===== src/rtl/i2s_master_tx.sv =====
// Philips I2S transmit master: SCK/WS generation, {sd0,sd1} sample FIFO and MSB-first serialisers.
// Build option I2S_MASTER_TX_HOLD_EN: on underrun, repeat the last popped beat instead of sending zeros.
module i2s_master_tx #(
  parameter int DATA_WIDTH   = 32,
  parameter int FIFO_DEPTH   = 4,
  parameter int CLKDIV_WIDTH = 16
) (
  input  logic                          clk_i,
  input  logic                          rst_i,
  input  logic                          cfg_en_i,
  input  logic [CLKDIV_WIDTH-1:0]       cfg_clkdiv_i,
  input  logic [$clog2(DATA_WIDTH)-1:0] cfg_word_len_i,
  input  logic [DATA_WIDTH-1:0]         data_sd0_i,
  input  logic [DATA_WIDTH-1:0]         data_sd1_i,
  input  logic                          valid_i,
  output logic                          ready_o,
  output logic                          master_sck_o,
  output logic                          master_sck_oe_o,
  output logic                          master_ws_o,
  output logic                          master_ws_oe_o,
  output logic                          master_sd0_o,
  output logic                          master_sd1_o,
  output logic                          underrun_o
);

  localparam int LW = $clog2(DATA_WIDTH);
  localparam int AW = $clog2(FIFO_DEPTH);
  localparam int CW = AW + 1;

  typedef enum logic {
    ST_IDLE = 1'b0,
    ST_RUN  = 1'b1
  } state_t;

  state_t                  state_r;
  logic [DATA_WIDTH-1:0]   mem_sd0_r [FIFO_DEPTH];
  logic [DATA_WIDTH-1:0]   mem_sd1_r [FIFO_DEPTH];
  logic [AW-1:0]           wr_ptr_r;
  logic [AW-1:0]           rd_ptr_r;
  logic [CW-1:0]           count_r;
  logic                    alive_r;
  logic [CLKDIV_WIDTH-1:0] div_cnt_r;
  logic [LW-1:0]           bit_cnt_r;
  logic [DATA_WIDTH-1:0]   shift_sd0_r;
  logic [DATA_WIDTH-1:0]   shift_sd1_r;
  logic                    sck_r;
  logic                    ws_r;
  logic                    sd0_r;
  logic                    sd1_r;
  logic                    oe_r;
  logic                    underrun_r;
`ifdef I2S_MASTER_TX_HOLD_EN
  logic [DATA_WIDTH-1:0]   last_sd0_r;
  logic [DATA_WIDTH-1:0]   last_sd1_r;
`endif

  logic                    full_s;
  logic                    empty_s;
  logic                    push_s;
  logic                    pop_s;
  logic                    flush_s;
  logic                    tick_s;
  logic                    fall_s;
  logic                    slot_end_s;
  logic                    underrun_s;
  logic [LW-1:0]           next_bit_s;
  logic [LW-1:0]           shamt_s;
  logic [DATA_WIDTH-1:0]   load_sd0_s;
  logic [DATA_WIDTH-1:0]   load_sd1_s;
  logic [DATA_WIDTH-1:0]   aligned_sd0_s;
  logic [DATA_WIDTH-1:0]   aligned_sd1_s;

  // Handshake, divider tick and slot-boundary decode.
  always_comb begin
    full_s     = (count_r == CW'(FIFO_DEPTH));
    empty_s    = (count_r == CW'(0));
    ready_o    = alive_r && !full_s;
    push_s     = valid_i && ready_o;
    flush_s    = (state_r == ST_RUN) && !cfg_en_i;
    tick_s     = (state_r == ST_RUN) && cfg_en_i && (div_cnt_r == cfg_clkdiv_i);
    fall_s     = tick_s && sck_r;
    slot_end_s = (bit_cnt_r == cfg_word_len_i);
    pop_s      = fall_s && slot_end_s && !empty_s;
    underrun_s = fall_s && slot_end_s && empty_s;
    next_bit_s = bit_cnt_r + LW'(1);
    shamt_s    = LW'(DATA_WIDTH - 1) - cfg_word_len_i;
  end

  // Word loaded at a slot start; the left shift moves bit N-1 to the top of the shift register.
  always_comb begin
    if (pop_s) begin
      load_sd0_s = mem_sd0_r[rd_ptr_r];
      load_sd1_s = mem_sd1_r[rd_ptr_r];
    end else begin
`ifdef I2S_MASTER_TX_HOLD_EN
      load_sd0_s = last_sd0_r;
      load_sd1_s = last_sd1_r;
`else
      load_sd0_s = '0;
      load_sd1_s = '0;
`endif
    end
    aligned_sd0_s = load_sd0_s << shamt_s;
    aligned_sd1_s = load_sd1_s << shamt_s;
  end

  // FIFO storage; stale entries are harmless because the pointers own validity.
  always_ff @(posedge clk_i) begin
    if (push_s) begin
      mem_sd0_r[wr_ptr_r] <= data_sd0_i;
      mem_sd1_r[wr_ptr_r] <= data_sd1_i;
    end
  end

  // FIFO pointers and occupancy, flushed on the cycle the enable drops.
  always_ff @(posedge clk_i or posedge rst_i) begin
    if (rst_i) begin
      wr_ptr_r <= '0;
      rd_ptr_r <= '0;
      count_r  <= '0;
      alive_r  <= 1'b0;
    end else begin
      alive_r <= 1'b1;
      if (flush_s) begin
        wr_ptr_r <= '0;
        rd_ptr_r <= '0;
        count_r  <= '0;
      end else begin
        if (push_s) begin
          wr_ptr_r <= wr_ptr_r + AW'(1);
        end
        if (pop_s) begin
          rd_ptr_r <= rd_ptr_r + AW'(1);
        end
        case ({push_s, pop_s})
          2'b10:   count_r <= count_r + CW'(1);
          2'b01:   count_r <= count_r - CW'(1);
          default: count_r <= count_r;
        endcase
      end
    end
  end

  // Transmit FSM: clock divider, serialiser and all registered pad fields.
  always_ff @(posedge clk_i or posedge rst_i) begin
    if (rst_i) begin
      state_r     <= ST_IDLE;
      div_cnt_r   <= '0;
      bit_cnt_r   <= '0;
      shift_sd0_r <= '0;
      shift_sd1_r <= '0;
      sck_r       <= 1'b0;
      ws_r        <= 1'b0;
      sd0_r       <= 1'b0;
      sd1_r       <= 1'b0;
      oe_r        <= 1'b0;
      underrun_r  <= 1'b0;
`ifdef I2S_MASTER_TX_HOLD_EN
      last_sd0_r  <= '0;
      last_sd1_r  <= '0;
`endif
    end else begin
      underrun_r <= underrun_s;
      case (state_r)
        ST_IDLE: begin
          div_cnt_r   <= '0;
          bit_cnt_r   <= cfg_word_len_i;
          shift_sd0_r <= '0;
          shift_sd1_r <= '0;
          sck_r       <= 1'b0;
          ws_r        <= 1'b0;
          sd0_r       <= 1'b0;
          sd1_r       <= 1'b0;
`ifdef I2S_MASTER_TX_HOLD_EN
          last_sd0_r  <= '0;
          last_sd1_r  <= '0;
`endif
          if (cfg_en_i) begin
            state_r <= ST_RUN;
            oe_r    <= 1'b1;
          end else begin
            state_r <= ST_IDLE;
            oe_r    <= 1'b0;
          end
        end
        ST_RUN: begin
          if (!cfg_en_i) begin
            // Abort mid-frame: pads go quiet on the very next cycle.
            state_r   <= ST_IDLE;
            div_cnt_r <= '0;
            sck_r     <= 1'b0;
            ws_r      <= 1'b0;
            sd0_r     <= 1'b0;
            sd1_r     <= 1'b0;
            oe_r      <= 1'b0;
          end else if (tick_s) begin
            div_cnt_r <= '0;
            sck_r     <= !sck_r;
            if (sck_r) begin
              if (slot_end_s) begin
                bit_cnt_r   <= '0;
                sd0_r       <= aligned_sd0_s[DATA_WIDTH-1];
                sd1_r       <= aligned_sd1_s[DATA_WIDTH-1];
                shift_sd0_r <= {aligned_sd0_s[DATA_WIDTH-2:0], 1'b0};
                shift_sd1_r <= {aligned_sd1_s[DATA_WIDTH-2:0], 1'b0};
`ifdef I2S_MASTER_TX_HOLD_EN
                if (pop_s) begin
                  last_sd0_r <= mem_sd0_r[rd_ptr_r];
                  last_sd1_r <= mem_sd1_r[rd_ptr_r];
                end
`endif
              end else begin
                bit_cnt_r   <= next_bit_s;
                sd0_r       <= shift_sd0_r[DATA_WIDTH-1];
                sd1_r       <= shift_sd1_r[DATA_WIDTH-1];
                shift_sd0_r <= {shift_sd0_r[DATA_WIDTH-2:0], 1'b0};
                shift_sd1_r <= {shift_sd1_r[DATA_WIDTH-2:0], 1'b0};
                // WS flips with the LSB so it leads the next slot's MSB by one SCK.
                if (next_bit_s == cfg_word_len_i) begin
                  ws_r <= !ws_r;
                end
              end
            end
          end else begin
            div_cnt_r <= div_cnt_r + CLKDIV_WIDTH'(1);
          end
        end
        default: begin
          state_r <= ST_IDLE;
          oe_r    <= 1'b0;
        end
      endcase
    end
  end

  assign master_sck_o    = sck_r;
  assign master_sck_oe_o = oe_r;
  assign master_ws_o     = ws_r;
  assign master_ws_oe_o  = oe_r;
  assign master_sd0_o    = sd0_r;
  assign master_sd1_o    = sd1_r;
  assign underrun_o      = underrun_r;

endmodule


===== config.mk =====
export PLATFORM = ihp-sg13g2
export DESIGN_NAME = i2s_master_tx
export DESIGN_NICKNAME = d
export VERILOG_FILES = /design/src/rtl/i2s_master_tx.sv
export SDC_FILE = /design/constraint.sdc
export NUM_CORES = 1
export LEC_CHECK = 0
export BUFFER_PORTS_ARGS = -buffer_cell sg13g2_buf_4
export CELL_PAD_IN_SITES_DETAIL_PLACEMENT = 1
export CELL_PAD_IN_SITES_GLOBAL_PLACEMENT = 1
export CORE_ASPECT_RATIO = 1.5
export CORE_UTILIZATION = 45
export DETAILED_ROUTE_END_ITERATION = 10
export GPL_TIMING_DRIVEN = 0
export PLACE_DENSITY = 0.69
export SLEW_MARGIN = 20
export SYNTH_ARGS = -nofsm -noshare
export SYNTH_HDL_FRONTEND = slang
export SYNTH_SLANG_ARGS = --single-unit

===== constraint.sdc =====
create_clock -name clk_i -period 4.42 [get_ports clk_i]
set_clock_uncertainty 0.05 [all_clocks]
set_input_delay 0.663 -clock clk_i [delete_from_list [all_inputs] [get_ports clk_i]]
set_output_delay 0.663 -clock clk_i [all_outputs]
set_load 0.1 [all_outputs]

* Word level (Yosys, flattened, before mapping)
Memory sizes are Yosys's and may differ from the RTL's. Cells that the tools add are included. W data, S select, Z words.
Word-level totals: input bits 89, memories kept 2, flip-flop bits (word level) 100, bits in writable memories 256, output and inout port bits 8
Operators by class: mux-type cells 50, shift-type cells 2, $add $sub $neg 7, reductions and logical operators 21, bitwise logic cells 1, equal/unequal tests 14
Memory list:
- mem_sd0_r | words 4, width 32, rd ports 1, clocked after memory_dff 0, write ports 1, line 36 | logic [DATA_WIDTH-1:0] mem_sd0_r [FIFO_DEPTH];
- mem_sd1_r | words 4, width 32, rd ports 1, clocked after memory_dff 0, write ports 1, line 37 | logic [DATA_WIDTH-1:0] mem_sd1_r [FIFO_DEPTH];
Operators with widths (number):
- $mux W32 | 10
- $pmux W32 S2 | 2
- $shl A32 B5 Y32 | 2
- $mux W16 | 2
- $pmux W16 S2 | 1
- $mux W5 | 4
- $mux W1 | 19
- $add A16 B1 Y16 const B | 1
- $eq A16 B16 Y1 | 1
- $eq A5 B5 Y1 | 2
- $pmux W1 S2 | 5
- $pmux W5 S2 | 1
- $logic_and A1 B1 Y1 | 9
- $ne A3 B2 Y1 const B | 3
- $mux W2 | 4
- $pmux W3 S2 | 1
- $add A5 B1 Y5 const B | 1
- $logic_not A1 Y1 | 5
- $sub A5 B5 Y5 const A | 1
- $add A2 B1 Y2 const B | 2
- $ne A2 B1 Y1 const B | 2
- $ne A2 B2 Y1 const B | 2
- $reduce_and A4 Y1 | 1
- $reduce_bool A2 Y1 | 2
- 12 further kinds | 12

* Logic depth before layout (Yosys ltp)
Gate-level depths: netlist (run 1).
word-level depth 12, gate-level depth with buffers 11, gate-level depth less buffers 7

* Least setup slack after synthesis (run 1)
No wires, ideal clock.
path type input to register, start input cfg_word_len_i[0], end register sd1_r, in the netlist master_sd1_o, required time 4241 ps, library setup time 129 ps, stages on the path 9, arrival 1911 ps, path slack 2330 ps, buffers on the path 3, cell sequence buf_4 buf_4 buf_2 mux4_1 mux2_1 mux4_1 a22oi_1 nand2b_1 a22oi_1
Between the ends: word-level cells in the longest chain between the ends 10, elaborated cells between the ends (all ways) 11, classes of those cells add/sub (1); eq/ne (1); shift (1); mux (6); reduce/logical (2)
Ends and longest elaborated chain:
- from (decl) | line 12 | input logic [$clog2(DATA_WIDTH)-1:0] cfg_word_len_i,
- branches (longest 5 deep; another with $sub A5 B5 Y5)
- $mux W1 * | line 200 | if (slot_end_s) begin
- $mux W1 * | line 199 | if (sck_r) begin
- $mux W1 * | line 196 | end else if (tick_s) begin
- $mux W1 * | line 187 | if (!cfg_en_i) begin
- $pmux W1 S2 * | line 164 | case (state_r)
- to (signal assigned) | line 203 | sd1_r <= aligned_sd1_s[DATA_WIDTH-1];
- to (signal assigned) | line 215 | sd1_r <= shift_sd1_r[DATA_WIDTH-1];
- to (decl) | line 49 | logic sd1_r;
Every way passes the cells marked *. The select of a mux whose other input is x is not followed. A chain may end at the register's enable or synchronous reset.

* Final worst setup path (run 1)
start input cfg_word_len_i[0], end register shift_sd0_r[30]
Between the ends: word-level cells in the longest chain between the ends 10, elaborated cells between the ends (all ways) 11, classes of those cells add/sub (1); eq/ne (1); shift (1); mux (6); reduce/logical (2)
Ends and longest elaborated chain:
- branches (longest 5 deep; another with $sub A5 B5 Y5)
- $mux W32 * | line 200
- $mux W32 * | line 199
- $mux W32 * | line 196
- $mux W32 * | line 187
- $pmux W32 S2 * | line 164
- to (signal assigned) | line 204 | shift_sd0_r <= {aligned_sd0_s[DATA_WIDTH-2:0], 1'b0};
- to (signal assigned) | line 216 | shift_sd0_r <= {shift_sd0_r[DATA_WIDTH-2:0], 1'b0};
- to (decl) | line 44 | logic [DATA_WIDTH-1:0] shift_sd0_r;
Marks and branches as above.

==> results of run 1 <==
-- cells in the mapped netlist (all sizes together) --
cell type,instances,area (µm²)
a21o,23,292
a21oi,39,359
a221oi,38,552
a22oi,73,792
and2,33,299
and3,11,140
and4,5,72.6
buf,188,2180
dfrbpq,354,17300
inv,27,151
mux2,418,7580
mux4,121,4610
nand2,91,664
nand2b,10,90.7
nand3,45,408
nand3b,4,50.8
nand4,16,174
nor2,78,573
nor2b,16,145
nor3,22,214
nor4,8,142
o21ai,54,490
or2,2,18.1
or3,1,12.7
tiehi,1,7.26
xnor2,21,305
xor2,21,305
-- state kept, by name, summed over array words and instances (netlist names) --
name / count
mem_sd0_r: 128
mem_sd1_r: 128
shift_sd0_r: 31
shift_sd1_r: 31
div_cnt_r: 16
bit_cnt_r: 5
count_r: 3
rd_ptr_r: 2
wr_ptr_r: 2
alive_r: 1
master_sck_o: 1
master_sck_oe_o: 1
master_sd0_o: 1
master_sd1_o: 1
master_ws_o: 1
state_r: 1
underrun_o: 1
-- cell families (layout without fill, tap and decap cells) --
| group | Yosys count | in the layout | share of synthesized area |
|---|---|---|---|
| compound gates | 227 | 227 | 0.0654 |
| xor+xnor | 42 | 42 | 0.0161 |
| buf+inv | 215 | 504 | 0.0613 |
| flops | 354 | 354 | 0.457 |
| mux | 539 | 539 | 0.321 |
| other cells | 1 | 257 | 0.000191 |
| simple gates | 342 | 342 | 0.0791 |
-- layer usage --
layer	GRT usage	routed length (µm)	vias up	share of wire
Metal5	0	87	-	0.00080
Metal3	0.172	39700	743	0.37
Metal4	0.0345	11500	18	0.11
Metal1	-	-	7658	-
Metal2	0.336	57000	8050	0.53
-- worst max-delay path by stage --
stage	startpoint	to	cells after the start
finish	cfg_word_len_i[0]	shift_sd0_r[30]	12
global placement	rst_i	div_cnt_r[1]	2
detailed placement	cfg_word_len_i[0]	shift_sd0_r[30]	12
global route	cfg_word_len_i[0]	shift_sd0_r[30]	12
floorplan	rst_i	alive_r	1
CTS	cfg_word_len_i[0]	shift_sd0_r[30]	12
-- worst register-to-register path: stages, from the launching register on --
cell and delay [ns]:
sg13g2_dfrbpq_1 0.18, sg13g2_buf_4 0.15, sg13g2_buf_8 0.12, sg13g2_buf_1 0.35, sg13g2_buf_4 0.25, sg13g2_buf_1 0.39, sg13g2_buf_4 0.25, sg13g2_buf_1 0.31
sg13g2_nor3_1 0.12, sg13g2_a221oi_1 0.21, sg13g2_nand4_1 0.35, sg13g2_a221oi_1 0.41, sg13g2_a22oi_1 0.13
-- through the flow --
| stage | area, µm² | worst slack, ns | hold slack, ns | total power, mW |
|---|---|---|---|---|
| after floorplan | 39800 | 1.81 | 0.212 | 8.15 |
| after global placement | 41200 | 0.796 | 0.226 | 8.97 |
| after detailed placement | 42200 | 0.279 | 0.229 | 9.11 |
| after CTS | 44800 | 0.655 | 0.236 | 12.0 |
| after global routing | 44800 | 0.534 | 0.252 | 12.4 |
| final | 44800 | 0.548 | 0.236 | 12.0 |
-- area by class of cell --
class                   count  area, µm²
tie cells                 257       1870
multi-input cells        1150      18300
inverters                  27        151
flip-flops and latches    354      17300
fillers                  4978      38400
plain buffers             188       2180
repair buffers            231       2340
clock buffers              58       2630
-- power by group through the flow --
stage / combinational [mW] / clock (mW) / sequential [mW]
4_1_cts: 2.69 / 2.93 / 6.41
3_5_place_dp: 2.67 / 0 / 6.44
5_1_grt: 2.89 / 3.04 / 6.49
3_3_place_gp: 2.57 / 0 / 6.40
6_report: 2.71 / 2.92 / 6.41
2_1_floorplan: 1.93 / 0 / 6.23
==> results by group, run 1 <==
Clock tree
  • H-tree depth reported by CTS: 3
  • Total of cells resized after clock tree synthesis: 0
  • Cell chosen for the clock root: sg13g2_buf_16
  • CTS buffer count: 54
  • Maximum clock insertion buffer count: 3
  • TritonCTS clock tree: done
  • CTS Hold Buffers Added: 0
  • TritonCTS sink count: ~350
  • Clock-pin slew reported for the worst setup and hold paths after clock tree synthesis: 0.03 ns
  • Worst-skew pair later-pin latency: 0.30 ns
  • Number of post-CTS setup repair buffers: 0

STA
  • Worst rel slew slack: 0.794
  • Pins over their fanout limit: 0
  • RSZ-0062 raised after global routing: false
  • Final TNS setup: 0 ns
  • Minimum clock period after layout: 3.87 ns
  • Actual transition at the worst max-transition pin: 0.517 ns
  • Max Freq: approximately 260 MHz
  • Final count of negative-setup-slack endpoints: 0
  • Hold Fails Final Rpt: 0
  • Number of pins with negative max-slew slack in the final report: 0
  • Period utilisation layout: 0.876

Layout
  • Antenna diode count: 0
  • Final standard cell utilization of the core: 0.539
  • Most common cell after layout, fill and taps aside: sg13g2_mux2_1
  • Highest-count cells in the layout ignoring fill and taps: sg13g2_mux2_1, sg13g2_dfrbpq_1, sg13g2_tiehi
  • Share of post-route cells with drive strength above 1: 0.136
  • Layout Cells excl Fill: 2265
  • Final layout net count: approximately 2400
  • Area added between synthesis and finish: 18.0%

Routing
  • Number of iterations in the first detailed-routing pass: 5
  • Count of routing violations after the opening detailed-route iteration: 1279
  • Final routed wirelength across all metal layers: 108000 µm
  • Wire per inst: ~48 µm
  • Number of nets with antenna violations after detailed routing: 0
  • Number of vias after detailed routing: between 15000 and 20000
  • Mean number of vias per cell: 7.27
  • Residual DRC: 0

Floorplanning
  • Effective utilization at floorplan: 0.456
  • Area of the die: about 110000 µm²
  • Die Span Y: between 300 and 400 µm
  • Total I/O pin count: 97
  • Core footprint: a little over 80000 µm²
  • Die width: roughly 270 µm
  • Number of placement rows: between 90 and 100
  • Inserted tap cell count: 0

Synth
  • Number of standard cells after synthesis: 1720
  • Mean instance size in the synthesized netlist: around 22 µm²
  • Share of the yosys chip area belonging to registers: 0.457
  • Yosys warnings: 1
  • Netlist Area Pre-Place: approximately 38000 µm²
  • Cell variety after synth: 37
  • Register bit count reported by yosys: 354

Power and ir drop
  • P_leak: approximately 2500 nW
  • Sw frac: 0.228
  • Part of the total power dissipated in sequential elements: 0.532
  • Clock share of power: 0.243
  • PwrDens: 269 nW/µm²
  • Reported net switching power: between 2 and 3 mW
  • Share of total power in combinational logic: 0.225
  • Internal Pwr Total: around 9.3 mW
  • Largest vdd supply drop: roughly 2.7 mV

Placed design
  • Total of buffers placed on input and output ports: 92
  • Post-DP HPWL: approximately 89000 µm
  • Routability congestion estimate: 0.592
  • Number of placed cells counting well taps: 2207

Global routing
  • Residual overflow from global routing: 0
  • Vias in the first global route: roughly 17000
  • Global-route wire length before repair: roughly 150000 µm
  • Maximum number of pins on one net before global-route repair: 9
  • All-layer global routing usage: 0.131
  • Antenna violations before repair: 1

Min path
  • Hold WC Path Type: reg -> reg
  • Capture endpoint of the worst hold path: shift_sd0_r[10]
  • WHS Path Cells: 2
  • Startpoint of the worst hold path: shift_sd0_r[10]

Worst setup path
  • R2R depth: 12
  • Buffer and inverter count on the worst path: 8
  • Critical-path top delay cell: sg13g2_buf_1
  • Required time worst endpoint: 4.52 ns
  • Delay contributed by the slowest stage of the critical path: around 0.4 ns
  • Crit Reg-Reg Endpoint: shift_sd0_r[31]
  • Most common cell type on the critical path: sg13g2_buf_1
  • Critical path class: in -> reg
  • Endpoint type of the worst setup path: flop
  • Worst flop-to-flop path startpoint: rd_ptr_r[0]
  • Kind of cell adding the most delay to the critical path: buffers and inverters
  • Crit start category: input pin
  • Worst reg-to-reg setup slack: 1.00 ns
  • Critical Path, Cell by Cell: buf_4 -> buf_1 -> buf_8 -> buf_1 -> buf_4 -> buf_1 -> buf_4 -> buf_1 -> mux4_1 -> mux4_1 -> a221oi_1 -> a221oi_1
  • Critical path fanouts, max: 8
  • Data arrival time at the worst-slack endpoint: about 4.0 ns

Outcome
  • Outcome: finished clean

Run
  • Total of max-cap violations: 0
No activity file was read; power rests on OpenSTA's default activity.
==> run 2: changes to the inputs <==
--- a/config.mk
+++ b/config.mk
@@ -9,6 +9,7 @@
 export CELL_PAD_IN_SITES_DETAIL_PLACEMENT = 1
 export CELL_PAD_IN_SITES_GLOBAL_PLACEMENT = 1
 export CORE_ASPECT_RATIO = 1.5
+export CORE_MARGIN = 24
 export CORE_UTILIZATION = 45
 export DETAILED_ROUTE_END_ITERATION = 10
 export GPL_TIMING_DRIVEN = 0
==> run 2 against run 1 <==
Via count down 0.12%. Power about the same. Combinational power about the same. Fmax up 0.11%. First-iteration DRC count up 2.8%. Sequential cell count unchanged. Clock power about the same. Wire length up 0.31%. Critical path depth unchanged. Register-to-register slack worse by 0.03 ns. Core utilization down 0.12 points. Critical path type unchanged. Largest power group unchanged.
==> results by group, run 2 (synthesis results as in run 1) <==
Routing
  • Number of iterations in the first detailed-routing pass: 5
  • Number of vias after detailed routing: ~16000
  • Number of nets with antenna violations after detailed routing: 0
  • Wl on Metal2: between 50000 and 60000 µm
  • Mean number of vias per cell: ~7.3
  • Final routed wirelength across all metal layers: 109000 µm
  • Residual DRC: 0
  • Total Metal3 wirelength after detailed routing: between 40000 and 50000 µm
  • Count of routing violations after the opening detailed-route iteration: roughly 1300
  • Routed wl Metal4: 9970 µm
  • Highest metal layer with signal wires: Metal5
  • Wire per inst: approximately 48 µm

Min path
  • WHS Path Cells: 2
  • Capture endpoint of the worst hold path: shift_sd1_r[8]
  • Startpoint of the worst hold path: shift_sd1_r[8]
  • Hold WC Path Type: reg -> reg

Layout
  • Highest-count cells in the layout ignoring fill and taps: sg13g2_mux2_1, sg13g2_dfrbpq_1, sg13g2_tiehi
  • Antenna diode count: 0
  • Share of post-route cells with drive strength above 1: 0.136
  • Top flop regs: mem_sd0_r x128, mem_sd1_r x128
  • Final layout net count: around 2400
  • Final standard cell utilization of the core: 0.537
  • Most common cell after layout, fill and taps aside: sg13g2_mux2_1
  • Layout Cells excl Fill: between 2000 and 2500
  • Area added between synthesis and finish: 18.0%
  • Seq. cell area: ~17000 µm²
  • Fill cell count: 5003
  • Multi-input logic area: ~18000 µm²
  • Final instance area: roughly 45000 µm²

Clock tree
  • Cell chosen for the clock root: sg13g2_buf_16
  • Clock-pin slew reported for the worst setup and hold paths after clock tree synthesis: about 0.030 ns
  • Total of cells resized after clock tree synthesis: 0
  • CTS buffer count: 54
  • H-tree depth reported by CTS: 3
  • CTS Hold Buffers Added: 0
  • TritonCTS sink count: around 350
  • Number of post-CTS setup repair buffers: 0
  • TritonCTS clock tree: done
  • Worst-skew pair later-pin latency: approximately 0.30 ns
  • Maximum clock insertion buffer count: 3

Placed design
  • Routability congestion estimate: 0.605
  • Instance area at placement: roughly 42000 µm²
  • Post-DP HPWL: 88600 µm
  • Number of placed cells counting well taps: 2206
  • Total of buffers placed on input and output ports: ~90
  • Worst Setup Slack post-DPL: roughly 0.32 ns

Worst setup path
  • Critical path class: in -> reg
  • R2R depth: 13
  • Worst reg-to-reg setup slack: 0.97 ns
  • Crit Reg-Reg Endpoint: shift_sd0_r[27]
  • Worst flop-to-flop path startpoint: rd_ptr_r[0]
  • Crit start category: input pin
  • Critical path fanouts, max: 8
  • Required time worst endpoint: about 4.5 ns
  • Data arrival time at the worst-slack endpoint: between 3 and 4 ns
  • Endpoint type of the worst setup path: flop

Power and ir drop
  • P_leak: about 2600 nW
  • Largest vdd supply drop: 3.75 mV
  • Power, Total: 12.0 mW
  • PwrDens: 269 nW/µm²

Floorplanning
  • Inserted tap cell count: 0
  • Number of placement rows: 93
  • Effective utilization at floorplan: 0.456
  • Core footprint: 83400 µm²
  • Total I/O pin count: 97
  • Die width: approximately 290 µm
  • Die Span Y: 404 µm
  • Area of the die: ~120000 µm²

Global routing
  • Maximum number of pins on one net before global-route repair: 9
  • Vias in the first global route: around 17000
  • Antenna violations before repair: 1
  • Residual overflow from global routing: 0
  • All-layer global routing usage: 0.121
  • Global-route wire length before repair: 152000 µm

STA
  • Final count of negative-setup-slack endpoints: 0
  • Period utilisation layout: 0.875
  • Actual transition at the worst max-transition pin: around 0.5 ns
  • Pins over their fanout limit: 0
  • Number of pins with negative max-slew slack in the final report: 0
  • Max Freq: between 200 and 300 MHz
  • Minimum clock period after layout: around 3.9 ns
  • Worst hold margin: about 0.23 ns
  • Hold Fails Final Rpt: 0
  • Worst rel slew slack: 0.796
  • Post-route worst setup slack: ~0.55 ns
  • Final TNS setup: 0 ns
  • RSZ-0062 raised after global routing: false

Outcome
  • Outcome: finished clean

Run
  • Total of max-cap violations: 0
[run 2: worst max-delay path by stage]
stage	startpoint	to	slack (ns)	cells after the start
6_report	cfg_word_len_i[0]	shift_sd0_r[30]	0.55	12
5_1_grt	cfg_word_len_i[0]	shift_sd0_r[30]	0.55	12
4_1_cts	cfg_word_len_i[0]	shift_sd0_r[30]	0.71	12
3_5_place_dp	cfg_word_len_i[0]	shift_sd0_r[30]	0.32	12
3_3_place_gp	rst_i	div_cnt_r[2]	0.79	2
2_1_floorplan	rst_i	alive_r	1.81	1
[run 2: where the power goes]
group | switching [mW] | internal (mW)
Sequential | 0.502 | 5.89
Combinational | 1.23 | 1.48
Clock | 1.02 | 1.91
Total | 2.75 | 9.28
[run 2: layout make-up]
class                      instances  area share
timing repair buffer             230      0.0522
clock buffer                      58      0.0587
inverter                          27     0.00336
tie                              257      0.0416
multi-input combinational       1150       0.408
sequential                       354       0.387
buffer                           188      0.0486
[run 2: critical path, stage by stage]
cell and delay [ns]:
sg13g2_buf_4 0.10, sg13g2_buf_1 0.34, sg13g2_buf_8 0.18, sg13g2_buf_1 0.32, sg13g2_buf_4 0.23, sg13g2_buf_1 0.40, sg13g2_buf_4 0.28, sg13g2_buf_1 0.34
sg13g2_mux4_1 0.40, sg13g2_mux4_1 0.26, sg13g2_a221oi_1 0.31, sg13g2_a221oi_1 0.15
[run 2: layer usage]
layer,global-route usage,vias to the layer above
Metal1,-,7633
Metal2,0.317,8110
Metal3,0.161,674
Metal4,0.0253,32
Metal5,0,-
==> run 3: changes to the inputs <==
--- a/config.mk
+++ b/config.mk
@@ -5,15 +5,16 @@
 export SDC_FILE = /design/constraint.sdc
 export NUM_CORES = 1
 export LEC_CHECK = 0
-export BUFFER_PORTS_ARGS = -buffer_cell sg13g2_buf_4
 export CELL_PAD_IN_SITES_DETAIL_PLACEMENT = 1
 export CELL_PAD_IN_SITES_GLOBAL_PLACEMENT = 1
 export CORE_ASPECT_RATIO = 1.5
 export CORE_MARGIN = 24
-export CORE_UTILIZATION = 45
+export CORE_UTILIZATION = 58
 export DETAILED_ROUTE_END_ITERATION = 10
+export DONT_BUFFER_PORTS = 1
 export GPL_TIMING_DRIVEN = 0
-export PLACE_DENSITY = 0.69
+export PLACE_DENSITY = 0.85
+export REMOVE_ABC_BUFFERS = 1
 export SLEW_MARGIN = 20
 export SYNTH_ARGS = -nofsm -noshare
 export SYNTH_HDL_FRONTEND = slang
==> run 3 against run 2 <==
Worst setup slack gained 0.66 ns. Sequential share of layout area grew 3.1 points. Sequential power grew 0.9%. Clock power about the same. Wire length down 19%. Sequential cell count is the same. Critical path depth down 1. Fmax increased by 20%. Core utilization rose by 10 points. Via count down 6.4%. Die area is 19% lower. Non-clock buffer count shrank 260. Critical path type is now reg -> reg. Largest power group unchanged.
==> results by group, run 3 (synthesis results as in run 1) <==
Worst setup path
  • Crit Reg-Reg Endpoint: shift_sd0_r[25]
  • R2R depth: 11
  • Critical path class: reg -> reg
  • Required time worst endpoint: 4.52 ns
  • Data arrival time at the worst-slack endpoint: roughly 3.3 ns
  • Critical path fanouts, max: 8
  • Worst reg-to-reg setup slack: ~1.2 ns
  • Crit start category: flop
  • Worst flop-to-flop path startpoint: state_r
  • Endpoint type of the worst setup path: flop

STA
  • Hold Fails Final Rpt: 0
  • Worst rel slew slack: 0.627
  • Minimum clock period after layout: roughly 3.2 ns
  • Final count of negative-setup-slack endpoints: 0
  • Number of pins with negative max-slew slack in the final report: 0
  • Period utilisation layout: 0.726
  • RSZ-0062 raised after global routing: false
  • Max Freq: just over 300 MHz
  • Post-route worst setup slack: 1.21 ns
  • Actual transition at the worst max-transition pin: between 0.9 and 1 ns
  • Pins over their fanout limit: 0
  • Worst hold margin: between 0.2 and 0.25 ns

Floorplanning
  • Effective utilization at floorplan: 0.587
  • Area of the die: 92800 µm²
  • Die Span Y: 361 µm
  • Number of placement rows: 82
  • Die width: around 260 µm
  • Core footprint: 64700 µm²
  • Total I/O pin count: 97
  • Inserted tap cell count: 0

Placed design
  • Post-DP HPWL: between 60000 and 70000 µm
  • Number of placed cells counting well taps: between 1500 and 2000
  • Worst Setup Slack post-DPL: 1.25 ns
  • Routability congestion estimate: approximately 0.52
  • Instance area at placement: 38800 µm²
  • Total of buffers placed on input and output ports: 0

Layout
  • Layout Cells excl Fill: between 2000 and 2500
  • Area added between synthesis and finish: 9.11%
  • Final standard cell utilization of the core: 0.640
  • Most common cell after layout, fill and taps aside: sg13g2_mux2_1
  • Share of post-route cells with drive strength above 1: 0.0354
  • Fill cell count: roughly 3600
  • Highest-count cells in the layout ignoring fill and taps: sg13g2_mux2_1, sg13g2_dfrbpq_1, sg13g2_tiehi
  • Final instance area: roughly 41000 µm²
  • Top flop regs: mem_sd0_r x128, mem_sd1_r x128
  • Final layout net count: ~2100
  • Antenna diode count: 0

Global routing
  • Vias in the first global route: 15800
  • Maximum number of pins on one net before global-route repair: 101
  • Antenna violations before repair: 0
  • Global-route wire length before repair: between 100000 and 150000 µm
  • Residual overflow from global routing: 0
  • All-layer global routing usage: 0.123

Min path
  • Hold WC Path Type: reg -> reg
  • WHS Path Cells: 2
  • Capture endpoint of the worst hold path: shift_sd0_r[16]
  • Startpoint of the worst hold path: shift_sd0_r[16]

Routing
  • Final routed wirelength across all metal layers: 87600 µm
  • Number of iterations in the first detailed-routing pass: 5
  • Wire per inst: around 44 µm
  • Residual DRC: 0
  • Total Metal3 wirelength after detailed routing: approximately 34000 µm
  • Count of routing violations after the opening detailed-route iteration: 1399
  • Highest metal layer with signal wires: Metal5
  • Routed wl Metal4: around 6400 µm
  • Wl on Metal2: about 47000 µm
  • Mean number of vias per cell: approximately 7.7
  • Number of vias after detailed routing: approximately 15000
  • Number of nets with antenna violations after detailed routing: 0

Clock tree
  • H-tree depth reported by CTS: 3
  • TritonCTS sink count: between 300 and 400
  • CTS buffer count: between 50 and 60
  • Maximum clock insertion buffer count: 3
  • Total of cells resized after clock tree synthesis: 0
  • Clock-pin slew reported for the worst setup and hold paths after clock tree synthesis: around 0.030 ns
  • CTS Hold Buffers Added: 0
  • TritonCTS clock tree: done
  • Worst-skew pair later-pin latency: approximately 0.28 ns
  • Cell chosen for the clock root: sg13g2_buf_16
  • Number of post-CTS setup repair buffers: 0

Run
  • Total of max-cap violations: 0

Power and ir drop
  • PwrDens: 284 nW/µm²
  • Largest vdd supply drop: around 4.2 mV
  • P_leak: roughly 1500 nW

Outcome
  • Outcome: finished clean
==> run 3: cell count changes in the layout (fill, tap and decap cells not counted) <==
cell	previous run	this run
sg13g2_buf_1	181	158
sg13g2_buf_16	59	58
sg13g2_buf_8	18	0
sg13g2_buf_4	138	0
sg13g2_buf_2	80	0
==> run 3: layout make-up <==
type                            instances  area [µm²]  area share
Timing Repair Buffer                  158        1150      0.0277
Clock buffer                           58        2630      0.0635
Tie cell                              257        1870      0.0450
Multi-Input combinational cell       1150       18300       0.442
Inverter                               27         151     0.00363
Sequential cell                       354       17300       0.419
==> run 3: power by group <==
group	internal, mW	switching [mW]
Combinational	1.38	1.03
Sequential	5.90	0.563
Clock	1.91	0.988
Total	9.18	2.58
==> run 3: worst max-delay path, cell delays in order, from the launching register on <==
cell and delay (ns):
sg13g2_dfrbpq_1 0.16, sg13g2_buf_1 0.14, sg13g2_buf_1 0.20, sg13g2_and2_1 0.24, sg13g2_and4_1 0.23, sg13g2_nand4_1 0.50, sg13g2_nor4_1 0.62, sg13g2_buf_1 0.35
sg13g2_buf_1 0.27, sg13g2_a221oi_1 0.14, sg13g2_nand3_1 0.07, sg13g2_nor2b_1 0.10
==> run 3: how the worst max path moves through the flow <==
stage | from | end | slack [ns] | cells past startpoint
4_1_cts | count_r[0] | mem_sd1_r[0][21] | 1.30 | 9
2_1_floorplan | count_r[0] | mem_sd0_r[0][0] | -0.44 | 5
3_5_place_dp | cfg_en_i | shift_sd0_r[25] | 1.25 | 9
3_3_place_gp | count_r[0] | mem_sd1_r[0][25] | -3.03 | 5
5_1_grt | state_r | shift_sd0_r[25] | 1.07 | 11
6_report | state_r | shift_sd0_r[25] | 1.21 | 11
==> run 3: stage by stage <==
step	setup TNS, ns	power, mW
after floorplan	-27.85	8.13
after global placement	-505.55	8.77
after detailed placement	0	8.77
after CTS	0	11.7
after global routing	0	12.1
final	0	11.8
==> run 3: layer usage <==
| layer | GRT usage | up-vias |
|---|---|---|
| Metal1 | - | 7119 |
| Metal2 | 0.328 | 7555 |
| Metal5 | 0 | - |
| Metal3 | 0.168 | 702 |
| Metal4 | 0.0121 | 16 |
